This run uses the ASAP7 PDK with modified .lib files. The gates' delay, capacitance and power values were changed, so the results differ from those of the original ASAP7. The other PDK files (.lef, .gds, wire RC) are unchanged.

[src/rtl/branch_predictor.sv]
// ============================================================================
// branch_predictor : direct-mapped BTB with 2-bit counters, mispredict stats
// Revision 1.0
// ============================================================================
`default_nettype none

module branch_predictor #(
  parameter int ENTRIES = 16,
  parameter int IDX_W   = $clog2(ENTRIES)
) (
  input  logic        clk,
  input  logic        rst,
  input  logic [31:0] pc_f,
  output logic        pred_taken,
  output logic [31:0] pred_target,
  input  logic        upd_valid,
  input  logic [31:0] upd_pc,
  input  logic [4:0]  upd_brop,
  input  logic        upd_taken,
  input  logic [31:0] upd_target,
  input  logic        upd_pred_taken,
  input  logic [31:0] upd_pred_target,
  output logic        mispredict,
  output logic [15:0] br_cnt,
  output logic [15:0] miss_cnt
);

  localparam int TAG_W = 32 - IDX_W - 2;

  logic             valid_q  [ENTRIES];
  logic [TAG_W-1:0] tag_q    [ENTRIES];
  logic [31:0]      target_q [ENTRIES];
  logic             jmp_q    [ENTRIES];
  logic [1:0]       ctr_q    [ENTRIES];

  logic             valid_d  [ENTRIES];
  logic [TAG_W-1:0] tag_d    [ENTRIES];
  logic [31:0]      target_d [ENTRIES];
  logic             jmp_d    [ENTRIES];
  logic [1:0]       ctr_d    [ENTRIES];

  logic        mispredict_q, mispredict_d;
  logic [15:0] br_cnt_q, br_cnt_d;
  logic [15:0] miss_cnt_q, miss_cnt_d;

  logic [IDX_W-1:0] f_idx;
  logic [TAG_W-1:0] f_tag;
  logic             f_hit;

  logic [IDX_W-1:0] u_idx;
  logic [TAG_W-1:0] u_tag;
  logic             u_hit;
  logic             u_qual;
  logic             u_miss;

  // Only the index/tag bits and BrOp class bits carry meaning here.
  logic unused_bits;
  assign unused_bits = &{1'b0, upd_pc[1:0], upd_brop[2:0]};

  // Fetch-side lookup reads registered state only, so a same-cycle update
  // to the same index is not bypassed.
  always_comb begin
    f_idx       = pc_f[IDX_W+1:2];
    f_tag       = pc_f[31:IDX_W+2];
    f_hit       = valid_q[f_idx] && (tag_q[f_idx] == f_tag);
    pred_taken  = f_hit && (jmp_q[f_idx] || ctr_q[f_idx][1]);
    pred_target = f_hit ? target_q[f_idx] : (pc_f + 32'd4);
  end

  always_comb begin
    u_idx  = upd_pc[IDX_W+1:2];
    u_tag  = upd_pc[31:IDX_W+2];
    u_hit  = valid_q[u_idx] && (tag_q[u_idx] == u_tag);
    u_qual = upd_valid && (upd_brop[4:3] != 2'b00);
    u_miss = (upd_pred_taken != upd_taken) ||
             (upd_taken && (upd_pred_target != upd_target));
  end

  always_comb begin
    valid_d      = valid_q;
    tag_d        = tag_q;
    target_d     = target_q;
    jmp_d        = jmp_q;
    ctr_d        = ctr_q;
    mispredict_d = 1'b0;
    br_cnt_d     = br_cnt_q;
    miss_cnt_d   = miss_cnt_q;

    if (u_qual) begin
      mispredict_d = u_miss;
      if (br_cnt_q != 16'hFFFF) begin
        br_cnt_d = br_cnt_q + 16'd1;
      end
      if (u_miss && (miss_cnt_q != 16'hFFFF)) begin
        miss_cnt_d = miss_cnt_q + 16'd1;
      end

      if (u_hit) begin
        if (upd_taken) begin
          ctr_d[u_idx]    = (ctr_q[u_idx] == 2'b11) ? 2'b11 : (ctr_q[u_idx] + 2'd1);
          target_d[u_idx] = upd_target;
          jmp_d[u_idx]    = upd_brop[4];
        end else begin
          ctr_d[u_idx]    = (ctr_q[u_idx] == 2'b00) ? 2'b00 : (ctr_q[u_idx] - 2'd1);
        end
      end else if (upd_taken) begin
        // Allocation evicts whatever occupied the slot, starting weakly taken.
        valid_d[u_idx]  = 1'b1;
        tag_d[u_idx]    = u_tag;
        target_d[u_idx] = upd_target;
        jmp_d[u_idx]    = upd_brop[4];
        ctr_d[u_idx]    = 2'b10;
      end
    end
  end

  always_ff @(posedge clk or posedge rst) begin
    if (rst) begin
      for (int i = 0; i < ENTRIES; i++) begin
        valid_q[i]  <= 1'b0;
        tag_q[i]    <= '0;
        target_q[i] <= 32'd0;
        jmp_q[i]    <= 1'b0;
        ctr_q[i]    <= 2'b01;
      end
      mispredict_q <= 1'b0;
      br_cnt_q     <= 16'd0;
      miss_cnt_q   <= 16'd0;
    end else begin
      valid_q      <= valid_d;
      tag_q        <= tag_d;
      target_q     <= target_d;
      jmp_q        <= jmp_d;
      ctr_q        <= ctr_d;
      mispredict_q <= mispredict_d;
      br_cnt_q     <= br_cnt_d;
      miss_cnt_q   <= miss_cnt_d;
    end
  end

  assign mispredict = mispredict_q;
  assign br_cnt     = br_cnt_q;
  assign miss_cnt   = miss_cnt_q;

endmodule

`default_nettype wire
[config.mk]
export PLATFORM = asap7
export DESIGN_NAME = branch_predictor
export DESIGN_NICKNAME = d
export VERILOG_FILES = /design/src/rtl/branch_predictor.sv
export SDC_FILE = /design/constraint.sdc
export NUM_CORES = 2
export LEC_CHECK = 0
export ABC_AREA = 1
export BUFFER_PORTS_ARGS = -buffer_cell BUFx3_ASAP7_75t_R
export CORE_UTILIZATION = 32
export CORNER = TC
export CTS_CLUSTER_DIAMETER = 8
export DETAILED_ROUTE_END_ITERATION = 10
export PLACE_DENSITY = 0.54
export SLEW_MARGIN = 15
export SYNTH_ARGS = -nofsm -noshare
export SYNTH_HDL_FRONTEND = slang
export SYNTH_SLANG_ARGS = --single-unit
export TC_NLDM_LIB_FILES = /design/modified/asap7sc7p5t_AO_RVT_TT_nldm_211120.lib /design/modified/asap7sc7p5t_INVBUF_RVT_TT_nldm_220122.lib /design/modified/asap7sc7p5t_OA_RVT_TT_nldm_211120.lib /design/modified/asap7sc7p5t_SIMPLE_RVT_TT_nldm_211120.lib /design/modified/asap7sc7p5t_SEQ_RVT_TT_nldm_220123.lib
[constraint.sdc]
# times in ps, capacitances in fF
create_clock -name clk -period 5490 [get_ports clk]
set_clock_uncertainty 15 [all_clocks]
set_input_delay 823.5 -clock clk [delete_from_list [all_inputs] [get_ports clk]]
set_output_delay 823.5 -clock clk [all_outputs]
set_load 2 [all_outputs]
[asap7_excerpts/config.mk]
# Some lines of asap7/config.mk
# The design's config.mk overrides what is set with ?=.
export DONT_USE_CELLS          = *x1p*_ASAP7* *xp*_ASAP7*
export DONT_USE_CELLS          += SDF* ICG*
export IO_PLACER_H             ?= M4
export IO_PLACER_V             ?= M5
export MIN_ROUTING_LAYER       ?= M2
export MIN_CLK_ROUTING_LAYER   ?= M4
export MAX_ROUTING_LAYER       ?= M7
[asap7_excerpts/tech.lef]
# Some lines of asap7/lef/asap7_tech_1x_201209.lef
LAYER M1
  TYPE ROUTING ;
  DIRECTION VERTICAL ;
  PITCH 0.036 ;
  WIDTH 0.018 ;
END M1
LAYER M2
  TYPE ROUTING ;
  DIRECTION HORIZONTAL ;
  WIDTH 0.018 ;
  PITCH 0.045 0.036 ;
END M2
LAYER M3
  TYPE ROUTING ;
  DIRECTION VERTICAL ;
  PITCH 0.036 ;
  WIDTH 0.018 ;
END M3
LAYER M4
  TYPE ROUTING ;
  DIRECTION HORIZONTAL ;
  PITCH 0.048 ;
  WIDTH 0.024 ;
END M4
LAYER M5
  TYPE ROUTING ;
  DIRECTION VERTICAL ;
  PITCH 0.048 ;
  WIDTH 0.024 ;
END M5
LAYER M6
  TYPE ROUTING ;
  DIRECTION HORIZONTAL ;
  PITCH 0.064 ;
  WIDTH 0.032 ;
END M6
LAYER M7
  TYPE ROUTING ;
  DIRECTION VERTICAL ;
  PITCH 0.064 ;
  WIDTH 0.032 ;
  TYPE ROUTING ;
  DIRECTION VERTICAL ;
END M7
# Some lines of asap7/lef/asap7sc7p5t_28_R_1x_220121a.lef
SITE asap7sc7p5t
  CLASS CORE ;
  SIZE 0.054 BY 0.270 ;
END asap7sc7p5t
[asap7_excerpts/setRC.tcl]
# Some lines of asap7/setRC.tcl
# kohm/um and fF/um, for estimates until the routed wires are extracted.
set_layer_rc -layer M2 -resistance 4.62311E-02 -capacitance 1.84542E-01
set_layer_rc -layer M3 -resistance 3.63251E-02 -capacitance 1.53955E-01
set_layer_rc -layer M4 -resistance 2.03083E-02 -capacitance 1.89434E-01
set_layer_rc -layer M5 -resistance 1.93005E-02 -capacitance 1.71593E-01
set_layer_rc -layer M6 -resistance 1.18619E-02 -capacitance 1.76146E-01
set_layer_rc -layer M7 -resistance 1.25311E-02 -capacitance 1.47030E-01
set_wire_rc -signal -resistance 3.23151E-02 -capacitance 1.73323E-01
set_wire_rc -clock -resistance 5.13971E-02 -capacitance 1.44549E-01
[asap7_excerpts/modified/cells.lib]
/* modified .lib: these are not the original PDK's values */
/* An excerpt, not the whole library; the values are the modified ones that the flow read. Cells:
   for some kinds of gate, the type with the most total area after synthesis. Some cells of the
   worst setup path after synthesis are included. Some of that path's arcs have their delay table,
   with only the index points near the path's slews and loads. Of an arc's conditions, only those
   that set its delay on the path are kept. Further tables are examples, with their first few index
   points only. All files have the units and conditions of the first. Everything else is left out.
   */
/* /design/modified/asap7sc7p5t_AO_RVT_TT_nldm_211120.lib (modified) */
library (asap7sc7p5t_AO_RVT_TT_nldm_211120) {
  delay_model : table_lookup;
  capacitive_load_unit (1,ff);
  leakage_power_unit : "1pW";
  time_unit : "1ps";
  voltage_unit : "1V";
  nom_voltage : 0.7;
  lu_table_template (delay_template_7x7_x1) {
    variable_1 : input_net_transition;
    variable_2 : total_output_net_capacitance;
  }
  power_lut_template (power_template_7x7_x1) {
    variable_1 : input_transition_time;
    variable_2 : total_output_net_capacitance;
  }
  cell (AO21x1_ASAP7_75t_R) {
    area : 0.08748;
    leakage_power () {
      value : 184.426;
    }
    pin (Y) {
      direction : output;
      function : "(A1 * A2) + (B)";
      internal_power () {
        related_pin : "B";
        when : "(!A1 * !A2)";
        rise_power (power_template_7x7_x1) {
          index_1 ("5, 10");
          index_2 ("0.72, 1.44");
          values ( \
            "0.106126, 0.110382", \
            "0.101758, 0.105774" \
          );
        }
      }
    }
    pin (A1) {
      direction : input;
      capacitance : 0.633868;
      rise_capacitance : 0.633868;
      fall_capacitance : 0.624126;
    }
    pin (A2) {
      direction : input;
      capacitance : 0.649823;
      rise_capacitance : 0.649823;
      fall_capacitance : 0.649355;
    }
    pin (B) {
      direction : input;
      capacitance : 0.65064;
      rise_capacitance : 0.643541;
      fall_capacitance : 0.65064;
    }
  }
  cell (AOI22x1_ASAP7_75t_R) {
    area : 0.1458;
    pin (Y) {
      direction : output;
      function : "(!A1 * !B1) + (!A1 * !B2) + (!A2 * !B1) + (!A2 * !B2)";
      timing () {
        related_pin : "B1";
        timing_sense : negative_unate;
        timing_type : combinational;
        when : "(!A1 * !A2 * B2)";
        cell_fall (delay_template_7x7_x1) {
          index_1 ("20, 40, 80");
          index_2 ("0.72, 1.44");
          values ( \
            "10.3099, 12.1753", \
            "12.9285, 15.1616", \
            "16.7223, 19.5426" \
          );
        }
      }
    }
    pin (A1) {
      direction : input;
      capacitance : 1.22123;
      rise_capacitance : 1.22123;
      fall_capacitance : 1.20121;
    }
    pin (A2) {
      direction : input;
      capacitance : 1.37424;
      rise_capacitance : 1.37417;
      fall_capacitance : 1.37424;
    }
    pin (B1) {
      direction : input;
      capacitance : 1.1143;
      rise_capacitance : 1.1143;
      fall_capacitance : 1.11322;
    }
    pin (B2) {
      direction : input;
      capacitance : 1.27834;
      rise_capacitance : 1.26237;
      fall_capacitance : 1.27834;
    }
  }
}
/* /design/modified/asap7sc7p5t_INVBUF_RVT_TT_nldm_220122.lib (modified) */
library (asap7sc7p5t_INVBUF_RVT_TT_nldm_211120) {
  lu_table_template (delay_template_7x7_x1) {
    variable_1 : input_net_transition;
    variable_2 : total_output_net_capacitance;
  }
  cell (BUFx2_ASAP7_75t_R) {
    area : 0.0729;
    leakage_power () {
      value : 170.532;
    }
    pin (Y) {
      direction : output;
      function : "A";
      timing () {
        related_pin : "A";
        timing_sense : positive_unate;
        timing_type : combinational;
        cell_fall (delay_template_7x7_x1) {
          index_1 ("5, 10");
          index_2 ("1.44, 2.88, 5.76");
          values ( \
            "13.4824, 15.7079, 19.5498", \
            "14.7126, 16.954, 20.7963" \
          );
        }
      }
    }
    pin (A) {
      direction : input;
      capacitance : 0.614421;
      rise_capacitance : 0.614421;
      fall_capacitance : 0.614364;
    }
  }
  cell (INVx1_ASAP7_75t_R) {
    area : 0.04374;
    leakage_power () {
      value : 68.5528;
    }
    pin (Y) {
      direction : output;
      function : "!A";
    }
    pin (A) {
      direction : input;
      capacitance : 0.508341;
      rise_capacitance : 0.508341;
      fall_capacitance : 0.508111;
    }
  }
  cell (INVx2_ASAP7_75t_R) {
    area : 0.05832;
    pin (Y) {
      direction : output;
      function : "!A";
      timing () {
        related_pin : "A";
        timing_sense : negative_unate;
        timing_type : combinational;
        cell_rise (delay_template_7x7_x1) {
          index_1 ("10, 20, 40");
          index_2 ("2.88, 5.76");
          values ( \
            "12.3061, 18.6349", \
            "16.3011, 22.8586", \
            "22.0919, 30.5923" \
          );
        }
      }
    }
    pin (A) {
      direction : input;
      capacitance : 0.978104;
      rise_capacitance : 0.978104;
      fall_capacitance : 0.97712;
    }
  }
}
/* /design/modified/asap7sc7p5t_OA_RVT_TT_nldm_211120.lib (modified) */
library (asap7sc7p5t_OA_RVT_TT_nldm_211120) {
  lu_table_template (delay_template_7x7_x1) {
    variable_1 : input_net_transition;
    variable_2 : total_output_net_capacitance;
  }
  cell (OAI21x1_ASAP7_75t_R) {
    area : 0.11664;
    leakage_power () {
      value : 137.283;
    }
    pin (Y) {
      direction : output;
      function : "(!A1 * !A2) + (!B)";
      timing () {
        related_pin : "A1";
        timing_sense : negative_unate;
        timing_type : combinational;
        cell_rise (delay_template_7x7_x1) {
          index_1 ("5, 10, 20");
          index_2 ("0.72, 1.44");
          values ( \
            "10.2283, 13.0496", \
            "11.7301, 14.5797", \
            "14.8452, 17.8428" \
          );
        }
      }
    }
    pin (A1) {
      direction : input;
      capacitance : 1.30151;
      rise_capacitance : 1.30151;
      fall_capacitance : 1.28355;
    }
    pin (A2) {
      direction : input;
      capacitance : 1.11442;
      rise_capacitance : 1.11442;
      fall_capacitance : 1.11433;
    }
    pin (B) {
      direction : input;
      capacitance : 1.46331;
      rise_capacitance : 1.4608;
      fall_capacitance : 1.46331;
    }
  }
}
/* /design/modified/asap7sc7p5t_SIMPLE_RVT_TT_nldm_211120.lib (modified) */
library (asap7sc7p5t_SIMPLE_RVT_TT_nldm_211120) {
  lu_table_template (delay_template_7x7_x1) {
    variable_1 : input_net_transition;
    variable_2 : total_output_net_capacitance;
  }
  power_lut_template (power_template_7x7_x1) {
    variable_1 : input_transition_time;
    variable_2 : total_output_net_capacitance;
  }
  cell (AND2x2_ASAP7_75t_R) {
    area : 0.08748;
    pin (Y) {
      direction : output;
      function : "(A * B)";
      timing () {
        related_pin : "B";
        timing_sense : positive_unate;
        timing_type : combinational;
        cell_rise (delay_template_7x7_x1) {
          index_1 ("10, 20, 40");
          index_2 ("2.88, 5.76, 11.52");
          values ( \
            "19.9644, 25.0435, 34.574", \
            "22.4118, 27.506, 37.025", \
            "26.61, 31.7629, 41.2479" \
          );
        }
      }
    }
    pin (A) {
      direction : input;
      capacitance : 0.396327;
      rise_capacitance : 0.396327;
      fall_capacitance : 0.385484;
    }
    pin (B) {
      direction : input;
      capacitance : 0.431584;
      rise_capacitance : 0.43134;
      fall_capacitance : 0.431584;
    }
  }
  cell (AND3x1_ASAP7_75t_R) {
    area : 0.08748;
    leakage_power () {
      value : 102.775;
    }
    pin (Y) {
      direction : output;
      function : "(A * B * C)";
    }
    pin (A) {
      direction : input;
      capacitance : 0.483599;
      rise_capacitance : 0.483064;
      fall_capacitance : 0.483599;
    }
    pin (B) {
      direction : input;
      capacitance : 0.453472;
      rise_capacitance : 0.453472;
      fall_capacitance : 0.443703;
    }
    pin (C) {
      direction : input;
      capacitance : 0.452878;
      rise_capacitance : 0.452878;
      fall_capacitance : 0.442207;
    }
  }
  cell (MAJx2_ASAP7_75t_R) {
    area : 0.13122;
    leakage_power () {
      value : 192.708;
    }
    pin (Y) {
      direction : output;
      function : "(A * B) + (A * C) + (B * C)";
      timing () {
        related_pin : "A";
        timing_sense : positive_unate;
        timing_type : combinational;
        cell_rise (delay_template_7x7_x1) {
          index_1 ("5, 10");
          index_2 ("1.44, 2.88");
          values ( \
            "23.551, 27.7301", \
            "25.1542, 29.3249" \
          );
        }
      }
    }
    pin (A) {
      direction : input;
      capacitance : 0.484071;
      rise_capacitance : 0.483776;
      fall_capacitance : 0.484071;
    }
    pin (B) {
      direction : input;
      capacitance : 0.913445;
      rise_capacitance : 0.906204;
      fall_capacitance : 0.913445;
    }
    pin (C) {
      direction : input;
      capacitance : 0.776798;
      rise_capacitance : 0.776798;
      fall_capacitance : 0.776124;
    }
  }
  cell (NAND2x1_ASAP7_75t_R) {
    area : 0.08748;
    leakage_power () {
      value : 113.132;
    }
    pin (Y) {
      direction : output;
      function : "(!A) + (!B)";
      timing () {
        related_pin : "B";
        timing_sense : negative_unate;
        timing_type : combinational;
        cell_fall (delay_template_7x7_x1) {
          index_1 ("20, 40, 80");
          index_2 ("0.72, 1.44, 2.88");
          values ( \
            "8.88775, 11.4047, 15.4388", \
            "11.2262, 14.7023, 20.1554", \
            "13.9036, 18.6075, 26.1177" \
          );
        }
      }
      internal_power () {
        related_pin : "B";
        rise_power (power_template_7x7_x1) {
          index_1 ("5, 10");
          index_2 ("0.72, 1.44, 2.88");
          values ( \
            "0.205529, 0.213704, 0.220326", \
            "0.197443, 0.203849, 0.211258" \
          );
        }
      }
    }
    pin (A) {
      direction : input;
      capacitance : 1.02979;
      rise_capacitance : 1.02979;
      fall_capacitance : 0.99213;
    }
    pin (B) {
      direction : input;
      capacitance : 1.02994;
      rise_capacitance : 1.0284;
      fall_capacitance : 1.02994;
    }
  }
  cell (NOR2x1_ASAP7_75t_R) {
    area : 0.08748;
    leakage_power () {
      value : 68.9328;
    }
    pin (Y) {
      direction : output;
      function : "(!A * !B)";
      timing () {
        related_pin : "B";
        timing_sense : negative_unate;
        timing_type : combinational;
        cell_rise (delay_template_7x7_x1) {
          index_1 ("5, 10");
          index_2 ("1.44, 2.88");
          values ( \
            "13.0606, 19.7352", \
            "14.8934, 21.4957" \
          );
        }
      }
    }
    pin (A) {
      direction : input;
      capacitance : 0.901224;
      rise_capacitance : 0.867369;
      fall_capacitance : 0.901224;
    }
    pin (B) {
      direction : input;
      capacitance : 0.915462;
      rise_capacitance : 0.915462;
      fall_capacitance : 0.913239;
    }
  }
  cell (OR3x1_ASAP7_75t_R) {
    area : 0.08748;
    leakage_power () {
      value : 120.52;
    }
    pin (Y) {
      direction : output;
      function : "(A) + (B) + (C)";
      timing () {
        related_pin : "A";
        timing_sense : positive_unate;
        timing_type : combinational;
        cell_rise (delay_template_7x7_x1) {
          index_1 ("5, 10, 20");
          index_2 ("0.72, 1.44");
          values ( \
            "14.9013, 18.3288", \
            "16.778, 20.1991", \
            "19.998, 23.4274" \
          );
        }
      }
    }
    pin (A) {
      direction : input;
      capacitance : 0.63883;
      rise_capacitance : 0.63883;
      fall_capacitance : 0.636565;
    }
    pin (B) {
      direction : input;
      capacitance : 0.597307;
      rise_capacitance : 0.585082;
      fall_capacitance : 0.597307;
    }
    pin (C) {
      direction : input;
      capacitance : 0.597616;
      rise_capacitance : 0.584251;
      fall_capacitance : 0.597616;
    }
  }
  cell (TIEHIx1_ASAP7_75t_R) {
    area : 0.04374;
    leakage_power () {
      value : 1.30648;
    }
    pin (H) {
      direction : output;
      function : "1";
    }
  }
  cell (XOR2x2_ASAP7_75t_R) {
    area : 0.16038;
    leakage_power () {
      value : 174.685;
    }
    pin (Y) {
      direction : output;
      function : "(A * !B) + (!A * B)";
      timing () {
        related_pin : "A";
        timing_sense : positive_unate;
        timing_type : combinational;
        when : "!B";
        cell_rise (delay_template_7x7_x1) {
          index_1 ("5, 10, 20");
          index_2 ("1.44, 2.88, 5.76");
          values ( \
            "14.5583, 17.0273, 21.2588", \
            "15.3207, 17.788, 22.0195", \
            "16.7343, 19.1901, 23.4068" \
          );
        }
      }
    }
    pin (A) {
      direction : input;
      capacitance : 1.12342;
      rise_capacitance : 1.02376;
      fall_capacitance : 1.12342;
    }
    pin (B) {
      direction : input;
      capacitance : 1.18588;
      rise_capacitance : 1.18588;
      fall_capacitance : 1.17649;
    }
  }
}
/* /design/modified/asap7sc7p5t_SEQ_RVT_TT_nldm_220123.lib (modified) */
library (asap7sc7p5t_SEQ_RVT_TT_nldm_220123) {
  lu_table_template (delay_template_7x7) {
    variable_1 : input_net_transition;
    variable_2 : total_output_net_capacitance;
  }
  power_lut_template (passive_power_template_7x1) {
    variable_1 : input_transition_time;
  }
  cell (DFFASRHQNx1_ASAP7_75t_R) {
    area : 0.37908;
    leakage_power () {
      value : 354.923;
    }
    pin (QN) {
      direction : output;
      function : "IQN";
      timing () {
        related_pin : "CLK";
        timing_sense : non_unate;
        timing_type : rising_edge;
        cell_rise (delay_template_7x7) {
          index_1 ("5, 10");
          index_2 ("0.72, 1.44, 2.88");
          values ( \
            "51.286, 56.4726, 65.0016", \
            "53.0107, 58.1956, 66.7304" \
          );
        }
      }
    }
    pin (CLK) {
      direction : input;
      capacitance : 0.560108;
      rise_capacitance : 0.560108;
      fall_capacitance : 0.557926;
      internal_power () {
        when : "(!D * !RESETN * !SETN * !QN)";
        rise_power (passive_power_template_7x1) {
          index_1 ("5, 10, 20");
          values ( \
            "0.269684, 0.266749, 0.26182" \
          );
        }
      }
    }
    pin (D) {
      direction : input;
      capacitance : 0.679632;
      rise_capacitance : 0.679632;
      fall_capacitance : 0.676094;
    }
    pin (RESETN) {
      direction : input;
      capacitance : 0.895146;
      rise_capacitance : 0.895146;
      fall_capacitance : 0.892162;
    }
    pin (SETN) {
      direction : input;
      capacitance : 1.30613;
      rise_capacitance : 1.30346;
      fall_capacitance : 1.30613;
    }
    ff (IQN,IQNN) {
      clear : "!SETN";
      clocked_on : "CLK";
      next_state : "!D";
      preset : "!RESETN";
    }
  }
}
# results with the modified .lib
---- Yosys cells after proc, flatten, opt, wreduce, memory -nomap -nowiden ----
Index checks and enable logic that the tools add are counted.
storage, ports and cells
  register bits after elaboration ......... 1025
  input bits .............................. 138
  output and inout port bits .............. 66
  logic and storage cells ................. 166
operators by class
  $add $sub $neg .......................... 5
  $lt $le $gt $ge ......................... 3
  eq/ne operators ......................... 7
  muxes and demuxes ....................... 44
  bitwise logic cells ..................... 7
  reductions and logical operators ........ 17
operator list
  kind                                                       number
  bitwise mux 512 bit                                        1
  bitwise mux 416 bit                                        1
  2-to-1 mux 32 bit                                          7
  binary-select mux 26 bit (select 4 bit)                    2
  2-to-1 mux 26 bit                                          5
  binary-select mux 32 bit (select 4 bit)                    1
  demux 32 bit (select 4 bit)                                1
  demux 26 bit (select 4 bit)                                1
  bitwise mux 32 bit                                         2
  equality test 26 bit                                       2
  adder 16 x 1 -> 16 bit (second input constant)             2
  adder 32 x 3 -> 32 bit (second input constant)             1
  != test 16 bit (second input constant)                     2
  != test 32 bit                                             1
  OR 16 bit                                                  2
  AND 16 bit                                                 1
  binary-select mux 2 bit (select 4 bit)                     2
  bitwise mux 16 bit                                         1
  NOT 16 bit                                                 1
  2-to-1 mux 2 bit                                           7
  binary-select mux 1 bit (select 4 bit)                     3
  greater-or-equal comparator 5 bit (second input constant)  2
  NOT 4 -> 5 bit                                             2
  demux 2 bit (select 4 bit)                                 1
  other kinds (14)                                           32

---- Logic depth before layout (Yosys ltp) ----
  depth in word-level cells ............... 9
  mapped depth ............................ 22
  mapped depth without buffers ............ 16

---- Worst setup path after synthesis ----
No wires, ideal clock.
  kind .................................... input to output
  from .................................... input pc_f[2]
  to ...................................... output pred_target[10]
  arrival ................................. 1158.5 ps
  data required time ...................... 4651.5 ps
  setup slack ............................. 3493.0 ps
  stages .................................. 17
  buffers on the path ..................... 4
  cells stage by stage .................... BUFx2 -> INVx2 -> AND2x2 -> BUFx2 -> BUFx2 -> AOI22x1 -> AO21x1 -> AOI21x1 -> NOR2x1 -> AOI21x1 -> NAND2x1 -> NOR2x1 -> NAND2x1 -> NOR2x1 -> BUFx2 -> NAND3x1 -> NAND2x1
between the ends
  cells in the longest elaborated chain, start to end .. 7
  elaborated cells on any way between the ends .. 14
  those cells by class .................... add/sub: 1; eq/ne: 1; mux: 10; bitwise: 1; reduce/logical: 1
RTL lines
  item                                                  line    source
  start, declared                                       13      input logic [31:0] pc_f,
  NOT 4 -> 5 bit (implied by the code)                  65, 67
  binary-select mux 26 bit (select 4 bit)               65      f_hit = valid_q[f_idx] && (tag_q[f_idx] == f_tag);
  2-to-1 mux 26 bit (implied by the code) (2 in a row)  65
  equality test 26 bit                                  65
  logical AND 1 bit                                     65
  2-to-1 mux 32 bit *                                   67      pred_target = f_hit ? target_q[f_idx] : (pc_f + 32'd4);
  end, declared                                         15      output logic [31:0] pred_target,
Every way passes the cells marked *; elsewhere a longest branch is shown, timed or not. The select of a mux whose other input is x is not followed.

---- Final worst setup path ----
  from .................................... input pc_f[3]
  to ...................................... output pred_target[7]
Same word-level chain as after synthesis.

---- The excerpt's cells in the synthesized netlist ----
cells by type
  cell                           number  area of all instances (µm²)
  DFFASRHQNx1                    1025    388.557
  NAND2x1                        1684    147.316
  AO21x1                         1086    95.003
  NOR2x1                         588     51.438
  BUFx2                          499     36.377
  INVx1                          516     22.570
  OAI21x1                        177     20.645
  AND3x1                         173     15.134
  AND2x2                         128     11.197
  XOR2x2                         65      10.425
  AOI22x1                        63      9.185
  OR3x1                          46      4.024
  MAJx2                          2       0.262
  INVx2                          2       0.117
  TIEHIx1                        1       0.044
  types not in the excerpt (34)  995     130.447
  all cells                      7050    942.743

---- Cell delays on the worst setup path before layout ----
No wires, ideal clock.
launch
  kind .................................... input to output
  arrival at the input port ............... 823.5 ps
arcs
  cell     arc      edge in and out  slew at the input (ps)  load capacitance (fF)  arc delay (ps)  arrival at the output (ps)
  BUFx2    A -> Y   fall -> fall     0.0                     4.43                   16.5            840.0
  INVx2    A -> Y   fall -> rise     14.1                    5.55                   19.9            860.0
  AND2x2   B -> Y   rise -> rise     29.4                    4.75                   27.7            887.7
  BUFx2    A -> Y   rise -> rise     21.2                    7.03                   25.1            912.8
  BUFx2    A -> Y   rise -> rise     25.2                    9.91                   30.1            942.9
  AOI22x1  B1 -> Y  rise -> fall     34.2                    0.65                   12.0            954.9
  AO21x1   A2 -> Y  fall -> fall     16.0                    1.27                   20.0            974.9
  AOI21x1  A1 -> Y  fall -> rise     11.3                    2.17                   14.1            989.0
  NOR2x1   A -> Y   rise -> fall     22.7                    2.22                   23.3            1012.3
  AOI21x1  A2 -> Y  fall -> rise     26.6                    1.03                   13.7            1026.0
  NAND2x1  A -> Y   rise -> fall     15.6                    0.91                   9.1             1035.1
  NOR2x1   B -> Y   fall -> rise     8.8                     1.46                   14.5            1049.6
  NAND2x1  B -> Y   rise -> fall     20.3                    0.90                   9.6             1059.2
  NOR2x1   A -> Y   fall -> rise     10.9                    4.53                   30.8            1090.0
  BUFx2    A -> Y   rise -> rise     50.4                    13.44                  39.7            1129.7
  NAND3x1  A -> Y   rise -> fall     45.6                    1.03                   13.2            1142.9
  NAND2x1  B -> Y   fall -> rise     16.9                    2.00                   15.6            1158.5
at the end point
  arrival ................................. 1158.5 ps
  data required time ...................... 4651.5 ps
  setup slack ............................. 3493.0 ps

# results with the modified .lib
==> impl_metrics.json <==
{
  "clock-sinks": 1025,
  "arrival_ps": 1449,
  "track_usage_pct": 11.03,
  "critPathRequiredTime_ps": 4652,
  "core_area_um2": 2928,
  "io_buffers": 198,
  "crit_fanout": 49,
  "drt_iter0_drc": 1359,
  "placementRows": 200,
  "async_reset_ff_share_pct": 100.0,
  "drc": 0,
  "m4_length_mm": 3.286,
  "wl_m3_mm": 14.62,
  "nets": 8040,
  "reg2reg_slack_ps": 4821,
  "hold_depth": 1,
  "critical_path_class": "in -> out",
  "final_util_pct": 36.12,
  "n_fill_cell": 13808,
  "irDropWorstVdd_mv": 0.7126,
  "grt_pass1_wl_mm": 41.75,
  "hp-class": "reg -> reg",
  "cap_violations": 0,
  "slew_viol_final": 25,
  "cts_root_buf": "BUFx16f",
  "synth.distinct_cells": 49,
  "finalWirelength_mm": 30.10,
  "critPathLaunchType": "primary input",
  "period_share_pct": 41.67,
  "cts_tree": "built",
  "finalWeightedCongestion": 0.5736,
  "power_density_nw_per_um2": 817.1,
  "worst_slack_ps": 3203,
  "relSlewSlack_pct": -11.95,
  "grt_start_max_net_pins": 152,
  "fp.dieW_um": 56.28,
  "h-tree-depth": 3,
  "initial_core_util_pct": 32.20,
  "final_cell_mix": "NAND2x1, AO21x1, DFFASRHQNx1, TIEHIx1, NOR2x1",
  "grt_overflow_total": 0,
  "avgSynthCellArea_um2": 0.1337,
  "diodes": 0,
  "rsz0062_at_grt": "false",
  "cts.clk_slew.worst_paths_ps": 10,
  "seqCellArea_um2": 388.6,
  "r2r-start": "tag_q[94]$_DFFE_PP0P_",
  "yosys_register_bits": 1025,
  "drive_above_1_share_pct": 13.88,
  "tightest_slew_ps": 358.2,
  "synth_cells": 7050,
  "cts_buffer_depth": 4,
  "ios": 204,
  "min_to": "valid_q[4]$_DFFE_PP0P_",
  "max_freq_mhz": 437.2,
  "preCtsSetupSlack_ps": 3242,
  "min_period_ps": 2287,
  "die_h_um": 56.28,
  "cts_resized": 0,
  "finalSetupTns_ps": 0,
  "avgViaCountPerCell": 8.216,
  "dp_cells": 8383,
  "dominantRegCellSynth": "DFFASRHQNx1",
  "rr_endpoint": "tag_q[66]$_DFFE_PP0P_",
  "synth.cell_area_um2": 942.7,
  "cts_setup_buffers": 0,
  "multiInputGateArea_um2": 483.1,
  "final_cells": 8593,
  "dieArea_um2": 3167,
  "ys_seq_area_share_pct": 41.22,
  "via_count": 70601,
  "avgRoutedWirePerCell_um": 3.502,
  "first_pass_iters": 4,
  "cts_made_buffers": 112,
  "place_area_um2": 987.4,
  "yosys_warnings": 1,
  "grt_pass1_vias": 60998,
  "final-hold-violation-count": 0,
  "violations": "max-slew violations",
  "setup_viol": 0,
  "area_growth_pct": 12.16,
  "leakagePower_uw": 0.8775,
  "design_area_um2": 1057,
  "clock_latency_ps": 97,
  "post-dp-hpwl_mm": 16.98,
  "endpoint_kind": "output port",
  "hp-start": "valid_q[4]$_DFFE_PP0P_",
  "final_common_cell": "NAND2x1",
  "ant_nets": 0,
  "wl_m2_mm": 11.38,
  "status": "finished, violations left",
  "cts_hold_buffers": 0,
  "reg2reg_depth": 16
}
[report_power, final]
group	internal, µW	leakage (µW)	switching [µW]	total (µW)
logic	92.4	0.539	114	207
registers	255	0.221	28.7	283
clock network	247	0.118	127	373
[cell usage after synthesis, types with 2 or more instances]
cell type / instances / area share, %
BUFx6f: 19 / 0.29
DFFASRHQNx1: 1025 / 41
AO221x1: 59 / 0.91
OAI22x1: 6 / 0.093
AO31x2: 32 / 0.79
NAND3x2: 14 / 0.43
XNOR2x2: 53 / 0.90
AO32x1: 29 / 0.36
INVx2: 2 / 0.012
AO21x1: 1086 / 10
AND2x2: 128 / 1.2
AOI22x1: 63 / 0.97
AOI221x1: 15 / 0.32
NAND2x1: 1684 / 16
INVx3: 3 / 0.023
AND3x1: 173 / 1.6
AO22x1: 19 / 0.26
OAI21x1: 177 / 2.2
OA211x2: 40 / 0.49
BUFx12f: 3 / 0.084
AOI21x1: 238 / 2.9
NAND2x2: 5 / 0.077
NOR2x2: 2 / 0.031
BUFx2: 499 / 3.9
MAJx2: 2 / 0.028
BUFx4f: 15 / 0.19
BUFx4: 3 / 0.032
NOR3x1: 2 / 0.034
AND4x1: 17 / 0.18
AND5x1: 6 / 0.074
OA22x2: 49 / 0.76
OR3x1: 46 / 0.43
XOR2x2: 65 / 1.1
AOI211x1: 3 / 0.056
INVx5: 8 / 0.087
NAND3x1: 100 / 1.7
NOR2x1: 588 / 5.5
BUFx3: 59 / 0.55
OA21x2: 188 / 2.0
INVx1: 516 / 2.4
[metrics by stage]
| stage | total power, µW | hold slack [ps] |
|---|---|---|
| 6_report | 863.9 | 39.37 |
| 5_1_grt | 885.3 | 40.03 |
| 4_1_cts | 863.4 | 39.05 |
| 3_5_place_dp | 490.1 | 38.68 |
| 3_3_place_gp | 488.2 | 39.08 |
| 2_1_floorplan | 470.3 | 37.36 |
[cell families (layout without fill, tap and decap cells)]
group | after synthesis | after routing | synth area share [%]
AND/OR/NAND/NOR | 2770 | 2770 | 26.91
AO/OA/AOI/OAI | 2005 | 2005 | 22.30
buffers and inverters | 1129 | 1046 | 7.539
flip-flops | 1025 | 1025 | 41.22
XOR/XNOR | 118 | 118 | 2.007
adder cells (fa/ha/maj) | 2 | 2 | 0.02784
other | 1 | 1025 | 0.004640
[area by class of cell]
class	count	share of cell area, %
Tap cell	602	1.660
Inverter	530	2.295
Tie cell	1025	4.240
Multi-Input combinational cell	4895	45.69
Timing Repair Buffer	313	3.043
Clock inverter	77	1.577
Sequential cell	1025	36.75
Clock buffer	126	4.749
[metal layers]
| layer | vias up | global-route usage [%] |
|---|---|---|
| M7 | - | 0 |
| M4 | 422 | 2.774 |
| M2 | 41740 | 26.65 |
| M1 | 23590 | - |
| M3 | 4847 | 22.54 |
| M5 | 2 | 1.920 |
| M6 | 0 | 0 |
[worst max-delay path, cell delays in order]
cell and delay (ps):
BUFx4 21, BUFx3 46, INVx4 76, BUFx6f 39
OA211x2 93, OA21x2 28, OAI21x1 9, NAND2x1 14
AND3x1 16, AND2x2 17, NAND2x1 11, NOR2x1 12
BUFx3 42, NAND3x1 39, NAND2x1 19, BUFx3 18
[worst max-delay path by stage]
stage,startpoint,depth (start not counted),end
final,pc_f[3],16,pred_target[7]
after floorplan,rst,1,ctr_q[0]$_DFFE_PP1P_
after global routing,pc_f[3],16,pred_target[7]
after detailed placement,pc_f[3],16,pred_target[7]
after global placement,pc_f[3],16,pred_target[5]
after CTS,pc_f[3],16,pred_target[7]
[sequential cells by signal, summed over array words and instances, names as in the netlist]
name and count:
target_q 512, tag_q 416, ctr_q 32, br_cnt 16, jmp_q 16, miss_cnt 16, valid_q 16, mispredict 1
No activity file was read; power rests on OpenSTA's default activity.
